<file path="src/rtl/rd_pipe_tracker.sv">
// Destination-register tracker for the EX/MEM/WB stages with load-use hazard detection.
// Optional saturating load-use stall counter enabled by defining HAZARD_CNT_EN.
module rd_pipe_tracker #(
  parameter int REG_W    = 7,
  parameter int LOAD_LAT = 1
) (
  input  logic             clk,
  input  logic             rst_n,
  input  logic             id_valid,
  input  logic [REG_W-1:0] id_rd,
  input  logic             id_wr_en,
  input  logic             id_is_load,
  input  logic [REG_W-1:0] rs1_d,
  input  logic [REG_W-1:0] rs2_d,
  input  logic             flush,
  input  logic             hold,
  output logic [REG_W-1:0] rd_EX,
  output logic [REG_W-1:0] rd_MEM,
  output logic [REG_W-1:0] rd_WB,
  output logic             stall_id,
  output logic [15:0]      stall_cnt
);

  logic             r_exValid, r_exWr, r_exLoad;
  logic [REG_W-1:0] r_exRd;
  logic             r_memValid, r_memWr, r_memLoad;
  logic [REG_W-1:0] r_memRd;
  // The load flag is never consulted once an instruction reaches WB, so it is not kept there.
  logic             r_wbValid, r_wbWr;
  logic [REG_W-1:0] r_wbRd;

  logic [REG_W-1:0] w_exLoadRd;
  logic [REG_W-1:0] w_memLoadRd;
  logic             w_hit1, w_hit2, w_hazard, w_accept;

  assign rd_EX  = (r_exValid  && r_exWr)  ? r_exRd  : '0;
  assign rd_MEM = (r_memValid && r_memWr) ? r_memRd : '0;
  assign rd_WB  = (r_wbValid  && r_wbWr)  ? r_wbRd  : '0;

  // A non-zero source can never match the zero produced by a non-load or non-writing entry.
  assign w_exLoadRd  = (r_exValid && r_exLoad) ? rd_EX : '0;
  assign w_memLoadRd = (LOAD_LAT == 2 && r_memValid && r_memLoad) ? rd_MEM : '0;

  assign w_hit1   = (rs1_d != '0) && ((rs1_d == w_exLoadRd) || (rs1_d == w_memLoadRd));
  assign w_hit2   = (rs2_d != '0) && ((rs2_d == w_exLoadRd) || (rs2_d == w_memLoadRd));
  assign w_hazard = id_valid && (w_hit1 || w_hit2);

  // Flush only takes effect on advancing edges, so it cannot mask a hazard during hold.
  assign stall_id = w_hazard && (hold || !flush);
  assign w_accept = !stall_id && !flush;

  always_ff @(posedge clk or negedge rst_n) begin
    if (!rst_n) begin
      r_exValid  <= 1'b0;
      r_exWr     <= 1'b0;
      r_exLoad   <= 1'b0;
      r_exRd     <= '0;
      r_memValid <= 1'b0;
      r_memWr    <= 1'b0;
      r_memLoad  <= 1'b0;
      r_memRd    <= '0;
      r_wbValid  <= 1'b0;
      r_wbWr     <= 1'b0;
      r_wbRd     <= '0;
    end else if (!hold) begin
      r_wbValid  <= r_memValid;
      r_wbWr     <= r_memWr;
      r_wbRd     <= r_memRd;
      r_memValid <= r_exValid;
      r_memWr    <= r_exWr;
      r_memLoad  <= r_exLoad;
      r_memRd    <= r_exRd;
      r_exValid  <= w_accept && id_valid;
      r_exWr     <= w_accept && id_wr_en;
      r_exLoad   <= w_accept && id_is_load;
      r_exRd     <= w_accept ? id_rd : '0;
    end
  end

`ifdef HAZARD_CNT_EN
  logic [15:0] r_stallCnt;

  always_ff @(posedge clk or negedge rst_n) begin
    if (!rst_n) begin
      r_stallCnt <= 16'h0000;
    end else if (stall_id && !hold && (r_stallCnt != 16'hFFFF)) begin
      r_stallCnt <= r_stallCnt + 16'd1;
    end
  end

  assign stall_cnt = r_stallCnt;
`else
  assign stall_cnt = 16'h0000;
`endif

endmodule

</file>
<file path="config.mk">
export PLATFORM = ihp-sg13g2
export DESIGN_NAME = rd_pipe_tracker
export DESIGN_NICKNAME = d
export VERILOG_FILES = /design/src/rtl/rd_pipe_tracker.sv
export SDC_FILE = /design/constraint.sdc
export NUM_CORES = 1
export LEC_CHECK = 0
export BUFFER_PORTS_ARGS = -buffer_cell sg13g2_buf_2
export CAP_MARGIN = 25
export CORE_ASPECT_RATIO = 1.4
export CORE_MARGIN = 20
export CORE_UTILIZATION = 25
export DETAILED_ROUTE_END_ITERATION = 16
export GPL_TIMING_DRIVEN = 0
export RECOVER_POWER = 25
export SYNTH_ARGS = -nofsm -noshare
export SYNTH_HDL_FRONTEND = slang
export SYNTH_SLANG_ARGS = --single-unit
</file>
<file path="constraint.sdc">
create_clock -name clk -period 1.3 [get_ports clk]
set_input_delay 0.26 -clock clk [delete_from_list [all_inputs] [get_ports clk]]
set_output_delay 0.26 -clock clk [all_outputs]
set_load 0.1 [all_outputs]
</file>
---- Word level (Yosys, flattened, before mapping) ----
Index checks and enable logic that the tools add are counted.
word-level totals
  bits in registers ....................... 28
  latch bits .............................. 0
  memory bits (writable) .................. 0
  ROM bits ................................ 0
  output and inout port bits .............. 38
  memories kept ........................... 0
cells by class
  add/subtract/negate cells ............... 0
  $mul .................................... 0
  div/mod/pow operators ................... 0
  $lt $le $gt $ge ......................... 0
  equality and inequality tests ........... 2
  shift-type cells ........................ 0
  multiplexer cells ....................... 5
  bitwise gates (word level) .............. 0
  reductions and logical operators ........ 22
operator list
  kind                number
  two-way mux 7 bit   5
  == test 7 bit       2
  zero test 7 bit     2
  nonzero test 7 bit  2
  logical AND 1 bit   12
  logical OR 1 bit    4
  zero test 1 bit     2

---- Longest topological paths before layout ----
Gate-level depths: netlist (run 1).
  depth in word-level cells ............... 12
  depth in mapped cells ................... 8
  gate-level depth less buffers ........... 6

---- Least setup slack after synthesis (run 1) ----
No wires, ideal clock.
  path kind ............................... reg-to-output
  start point ............................. reg r_exWr
  end point ............................... out stall_id
  arrival time ............................ 1.292 ns
  required time ........................... 1.040 ns
  slack ................................... -0.252 ns
  stages on the path, launching flop included .. 8
  buffers on the path ..................... 1
  path through ............................ dfrbpq_1 -> and3_2 -> nand2_1 -> mux2_1 -> nand4_1 -> o21ai_1 -> buf_4 -> and2_1
between the ends
  cells in the longest elaborated chain, start to end .. 9
  elaborated cells on any way between the ends .. 12
  classes of those cells .................. eq/ne (2); mux (2); reduce/logical (8)
RTL lines
  what                                         RTL line  text
  start: declaration                           24        logic r_exValid, r_exWr, r_exLoad;
  start signal: assignment                     74        r_exWr <= w_accept && id_wr_en;
  logical AND 1 bit *                          36        assign rd_EX = (r_exValid && r_exWr) ? r_exRd : '0;
  two-way mux 7 bit *                          36
  two-way mux 7 bit *                          41        assign w_exLoadRd = (r_exValid && r_exLoad) ? rd_EX : '0;
  == test 7 bit, on equally long branches      44, 45
  logical OR 1 bit, on equally long branches   44, 45
  logical AND 1 bit, on equally long branches  44, 45
  logical OR 1 bit *                           46        assign w_hazard = id_valid && (w_hit1 || w_hit2);
  logical AND 1 bit *                          46
  logical AND 1 bit *                          49        assign stall_id = w_hazard && (hold || !flush);
  end: declaration                             20        output logic stall_id,
Every way passes the cells marked *; elsewhere a longest branch is shown, timed or not.

---- Worst setup path after layout (run 1) ----
  start point ............................. reg r_exRd[2]
  end point ............................... out stall_id
between the ends
  cells in the longest elaborated chain, start to end .. 8
  elaborated cells on any way between the ends .. 11
  classes of those cells .................. eq/ne (2); mux (2); reduce/logical (7)
RTL lines
  what                                         RTL line  text
  start: declaration                           25        logic [REG_W-1:0] r_exRd;
  start signal: assignment                     76        r_exRd <= w_accept ? id_rd : '0;
  two-way mux 7 bit *                          36
  two-way mux 7 bit *                          41
  == test 7 bit, on equally long branches      44, 45
  logical OR 1 bit, on equally long branches   44, 45
  logical AND 1 bit, on equally long branches  44, 45
  logical OR 1 bit *                           46
  logical AND 1 bit *                          46
  logical AND 1 bit *                          49
Marks and branches as above.

==> results of run 1 <==
[metrics by stage]
stage          setup TNS (ps)  hold WS [ps]  setup slack, ps  power (mW)
2_1_floorplan           -95.0           284            -95.0        1.60
3_3_place_gp             -566           307             -415        1.69
3_5_place_dp            -3620           309             -765        1.71
4_1_cts                 -1590           217             -484        2.08
5_1_grt                 -2490           219             -570        2.14
6_report                -1850           224             -498        2.07
[layer usage]
layer / wire length, microns / share of wire (%) / vias up / GRT usage, %
Metal2: 4230 / 54 / 692 / 11.9
Metal1: - / - / 879 / -
Metal3: 3300 / 42 / 34 / 6.82
Metal4: 279 / 3.6 / 0 / 0
Metal5: 0 / 0 / - / 0
[logic make-up (layout without fill, tap and decap cells)]
kind of cell              after synthesis  in the layout  share of synthesized area (%)
AOI/OAI and AO/OA                      30             30                           9.25
xor gates and xnor gates                6              6                           2.76
buffers and inverters                  31            117                           9.20
DFF                                    28             28                           43.5
muxes                                  19             19                           11.0
other                                   1             16                          0.230
and+or+nand+nor                        87             87                           24.1
[critical path, delay by kind of cell (launching register included)]
family	cells	cell delay, ps
and+or+nand+nor	3	410
DFF	1	210
buffers and inverters	4	380
AOI/OAI and AO/OA	3	330
[how the worst max path moves through the flow]
stage	start	endpoint	slack (ps)	cells past startpoint
6_report	r_exRd[2]$_DFFE_PN0N_	stall_id	-500	10
3_3_place_gp	rs1_d[1]	stall_id	-410	9
4_1_cts	r_exRd[1]$_DFFE_PN0N_	stall_id	-480	10
3_5_place_dp	r_exRd[1]$_DFFE_PN0N_	stall_id	-760	11
2_1_floorplan	rs1_d[1]	stall_id	-90	7
5_1_grt	r_exLoad$_DFFE_PN0N_	stall_id	-570	11
[repair_timing]
action	CTS	global route
resized for setup	27	1
pin swaps	10	6
hold endpoints to repair	0	0
setup buffers	13	7
gates cloned	0	0
endpoints found under the setup margin	12	10
[cells in the final DEF (no fill, tap or decap), drive strengths merged, types with 6 or more instances in the layout]
master,synthesis,final
and2,32,32
buf,27,113
dfrbpq,28,28
mux2,19,19
nand2,15,15
nand3,7,7
nor2,14,14
nor2b,6,6
o21ai,21,21
tielo,1,16
xnor2,6,6
[where the power goes]
part	switching (mW)	internal [mW]
Sequential	0.0474	1.28
Combinational	0.244	0.152
Clock	0.179	0.168
Total	0.471	1.60
[synthesized netlist by cell type]
cell type | count | area, sq um
tielo | 1 | 7.26
nor2_1 | 14 | 102
a21oi_1 | 2 | 18.1
or2_1 | 1 | 9.07
a22oi_1 | 5 | 54.2
buf_1 | 21 | 152
mux2_2 | 1 | 20.0
o21ai_1 | 21 | 191
or3_1 | 1 | 12.7
buf_4 | 3 | 43.5
and3_2 | 1 | 12.7
inv_1 | 3 | 16.3
dfrbpq_1 | 28 | 1370
nand2_1 | 15 | 109
a221oi_1 | 2 | 29.0
xnor2_1 | 6 | 87.1
nor4_1 | 2 | 21.8
and2_1 | 32 | 290
nor2b_1 | 6 | 54.4
nand3_1 | 7 | 63.5
and4_1 | 1 | 14.5
nand4_1 | 5 | 54.4
nand2b_1 | 1 | 9.07
mux2_1 | 18 | 327
nor3_1 | 1 | 9.07
buf_8 | 3 | 70.8
inv_2 | 1 | 7.26
[layout make-up]
cell class	instances	area (sq um)	share of cell area, %
repair buffers	82	829	20.1
multi-input cells	142	1500	36.3
inverters	4	23.6	0.571
plain buffers	23	181	4.40
tie cells	16	116	2.81
flip-flops and latches	28	1390	33.6
clock buffers	8	94.3	2.29
[state kept, by name, indices dropped and copies added (netlist names)]
signal	count
r_memValid	1
r_wbRd	7
r_wbValid	1
r_exValid	1
r_memRd	7
r_exLoad	1
r_wbWr	1
r_memWr	1
r_exRd	7
r_exWr	1
==> impl_metrics.json, run 1 <==
{
  "track_usage_pct": 4.54,
  "vias": 1605,
  "max-clock-path-buffers": 2,
  "die_w_microns": 135,
  "clockRootBuffer": "buf_4",
  "grt_pass1_vias": 1616,
  "status": "finished, violations left",
  "final_area_sq_mm": 0.00413,
  "r2r_end": "r_exRd[4]$_DFFE_PN0N_",
  "slowest_stage": "dfrbpq_2",
  "wire_per_inst_microns": 25.8,
  "drive_gt1_share_pct": 26.1,
  "gr-total-overflow": 0,
  "hold_viol": 0,
  "first_iter_violations": 39,
  "violations": "negative setup slack",
  "die-height_microns": 173,
  "antenna_found_initial": 0,
  "ys_seq_elements": 28,
  "core_sq_mm": 0.0122,
  "critPathMaxStageDelay_ps": 210,
  "cp-start-kind": "register",
  "diodes": 0,
  "htree_levels": 2,
  "fillers": 817,
  "ys_seq_area_share_pct": 43.5,
  "grt_start_max_net_pins": 9,
  "cp-end-kind": "output pin",
  "cts_tree": "built",
  "wl_microns": 7810,
  "worst_pin_slew_ps": 227,
  "critical_path_class": "register to output pin",
  "dp_hpwl_microns": 6190,
  "drcViolationCount": 0,
  "maxCapViolCount": 0,
  "clk_latency_ps": 200,
  "clk_pin_slew_ps": 50,
  "hold_path.startpoint": "id_rd[6]",
  "ant_nets": 0,
  "worstPathCellList": "buf_8 > and2_1 > a22oi_1 > o21ai_1 > nand4_1 > o21ai_1 > buf_4 > buf_8 > and2_2 > buf_16",
  "dieArea_sq_mm": 0.0233,
  "finalNetCount": 330,
  "min_to": "r_exRd[6]$_DFFE_PN0N_",
  "rows": 34,
  "slew_headroom_pct": 90.9,
  "period_needed_ps": 1800,
  "syn_inst": 202,
  "place.gp.congestion": 0.528,
  "area_delta_synth_final_pct": 30.7,
  "final_cells": 303,
  "min_period_over_period_pct": 138,
  "synth_warnings": 1,
  "slew_viol_final": 0,
  "clock_skew_ps": 6.58,
  "max_clock_freq_mhz": 556,
  "p_leak_nw": 521,
  "synth_area_per_cell_sq_um": 15.6,
  "layout_setup_ws_ps": -498,
  "arrival_ps": 1540,
  "vias_per_cell": 5.30,
  "r2r_slack_ps": -200,
  "drv_fanout": 0,
  "required_ps": 1040,
  "ff2ff_path_depth": 10,
  "drtPass1Iterations": 4,
  "place_inst": 279,
  "max-vdd-ir-drop_mv": 4.02,
  "netlist_area_sq_mm": 0.00316,
  "portBuffers": 49,
  "rsz0062_at_grt": "yes",
  "start_util_pct": 26.0,
  "cts-buffers-inserted": 5,
  "post-route-util_pct": 34.0,
  "power_density_mw_per_mm2": 503,
  "cts.sinks": 28,
  "rr_startpoint": "r_exRd[2]$_DFFE_PN0N_",
  "path_max_fanout": 8,
  "place_area_sq_mm": 0.00382,
  "finalSetupViolations": 10,
  "ys_types": 27,
  "hold_path.class": "input port to register",
  "hold_depth": 3,
  "ios": 66,
  "ctsHoldBuffers": 0,
  "taps": 0,
  "grt_pass1_wl_microns": 11400
}
No activity file was read; power rests on OpenSTA's default activity.
==> run 2: changes to the inputs <==
--- a/config.mk
+++ b/config.mk
@@ -7,7 +7,7 @@
 export LEC_CHECK = 0
 export BUFFER_PORTS_ARGS = -buffer_cell sg13g2_buf_2
 export CAP_MARGIN = 25
-export CORE_ASPECT_RATIO = 1.4
+export CORE_ASPECT_RATIO = 1.5
 export CORE_MARGIN = 20
 export CORE_UTILIZATION = 25
 export DETAILED_ROUTE_END_ITERATION = 16
==> run 2 against run 1 <==
The flow still finishes with violations (negative setup slack). Setup slack worse by 11 ps. Critical endpoint unchanged. Sequential share of layout area shrank 1.0 points. Critical path depth grew 1. Largest cell class unchanged. Highest routed layer unchanged.
==> impl_metrics.json, run 2 (synthesis gave the netlist of run 1 again) <==
{
  "status": "finished, violations left",
  "violations": "negative setup slack",
  "required_ps": 1040,
  "finalSetupViolations": 10,
  "rr_startpoint": "r_exRd[5]$_DFFE_PN0N_",
  "hold_viol": 0,
  "critical_path_class": "register to output pin",
  "r2r_slack_ps": -220,
  "p_leak_nw": 511,
  "grt_util_metal3_pct": 6.87,
  "path_max_fanout": 8,
  "finalNetCount": 327,
  "max-vdd-ir-drop_mv": 3.64,
  "antenna_found_initial": 0,
  "ios": 66,
  "clockRootBuffer": "buf_4",
  "vias": 1572,
  "first_iter_violations": 51,
  "slew_headroom_pct": 91.1,
  "max_clock_freq_mhz": 553,
  "ctsHoldBuffers": 0,
  "slew_viol_final": 0,
  "wl_microns": 7570,
  "layout_common_cells": "buf_2, buf_1, and2_1",
  "p_total_mw": 2.08,
  "min_period_over_period_pct": 139,
  "grt_start_max_net_pins": 9,
  "cts.sinks": 28,
  "hold_path.startpoint": "id_is_load",
  "rsz0062_at_grt": "yes",
  "grt_pass1_wl_microns": 11200,
  "drcViolationCount": 0,
  "clk_latency_ps": 190,
  "taps": 0,
  "drtPass1Iterations": 4,
  "cp-start-kind": "register",
  "cts_tree": "built",
  "ant_nets": 0,
  "grt_pass1_vias": 1652,
  "final_area_sq_mm": 0.00425,
  "place.gp.congestion": 0.535,
  "gr-total-overflow": 0,
  "post-route-util_pct": 35.2,
  "cts-buffers-inserted": 5,
  "ff2ff_path_depth": 12,
  "dp_hpwl_microns": 6340,
  "use_metal4_pct": 0.407,
  "max-clock-path-buffers": 2,
  "hold_path.class": "input port to register",
  "hold_depth": 3,
  "htree_levels": 2,
  "worst_pin_slew_ps": 223,
  "clk_pin_slew_ps": 50,
  "place_area_sq_mm": 0.00382,
  "busiest_layer": "Metal2",
  "gr-usage-metal2_pct": 11.0,
  "finalHoldWorstSlack_ps": 241,
  "drv_fanout": 0,
  "maxCapViolCount": 0,
  "start_util_pct": 26.2,
  "portBuffers": 49,
  "vias_per_cell": 5.24,
  "die-height_microns": 178,
  "arrival_ps": 1550,
  "r2r_end": "r_exLoad$_DFFE_PN0N_",
  "rows": 35,
  "track_usage_pct": 4.41,
  "core_sq_mm": 0.0121,
  "layout_setup_ws_ps": -509,
  "dieArea_sq_mm": 0.0234,
  "wire_per_inst_microns": 25.2,
  "period_needed_ps": 1810,
  "cp-end-kind": "output pin",
  "power_density_mw_per_mm2": 489,
  "area_delta_synth_final_pct": 34.6,
  "drive_gt1_share_pct": 27.7,
  "regArea_sq_mm": 0.00138,
  "multiInputGateArea_sq_mm": 0.00150,
  "top_regs": "r_exRd x7, r_memRd x7, r_wbRd x7",
  "die_w_microns": 132,
  "final_common_cell": "buf_2",
  "diodes": 0,
  "min_to": "r_exLoad$_DFFE_PN0N_",
  "clock_skew_ps": 5.37,
  "fillers": 812
}
==> run 2: stage by stage <==
step,instances,TNS [ps],setup WS [ps]
2_1_floorplan,217,-95.0,-95.0
3_3_place_gp,266,-492,-406
3_5_place_dp,280,-3550,-755
4_1_cts,295,-2280,-532
5_1_grt,300,-3570,-645
6_report,300,-2260,-509
==> run 2: metal layers <==
| layer | wire length, microns | part of all wire [%] |
|---|---|---|
| Metal5 | 0 | 0 |
| Metal2 | 4070 | 54 |
| Metal4 | 255 | 3.4 |
| Metal3 | 3250 | 43 |
==> run 2: final cells by class <==
class / instances / area share [%]
plain buffers: 27 / 6.28
multi-input cells: 142 / 35.2
flip-flops and latches: 28 / 32.5
repair buffers: 75 / 20.5
clock buffers: 8 / 2.22
inverters: 4 / 0.555
tie cells: 16 / 2.73
==> run 2: worst max-delay path: stages (launching register included) <==
cell and delay, ps:
dfrbpq_2 200, buf_8 70, buf_8 70, xnor2_1 90, a22oi_1 80, o21ai_1 120, nand4_1 170, o21ai_1 150
buf_4 130, buf_8 70, and2_2 110, buf_16 90
==> run 2: worst max path at each step <==
stage,startpoint,slack [ps],end,depth (start not counted)
2_1_floorplan,rs1_d[1],-90,stall_id,7
6_report,r_exRd[5]$_DFFE_PN0N_,-510,stall_id,11
5_1_grt,r_exRd[3]$_DFFE_PN0N_,-650,stall_id,12
3_3_place_gp,rs1_d[1],-410,stall_id,9
4_1_cts,r_exRd[3]$_DFFE_PN0N_,-530,stall_id,11
3_5_place_dp,r_exRd[1]$_DFFE_PN0N_,-760,stall_id,11
==> run 2: repair_timing <==
action	4_1_cts	5_1_grt
resized for setup	23	12
hold endpoints to repair	0	0
setup buffers	7	5
setup endpoints to repair	10	14
pin swaps	6	6
==> run 2: report_power, final <==
group / switching [mW] / total (mW) / internal, mW
clock: 0.171 / 0.340 / 0.168
combinational: 0.241 / 0.409 / 0.168
sequential: 0.0481 / 1.33 / 1.28
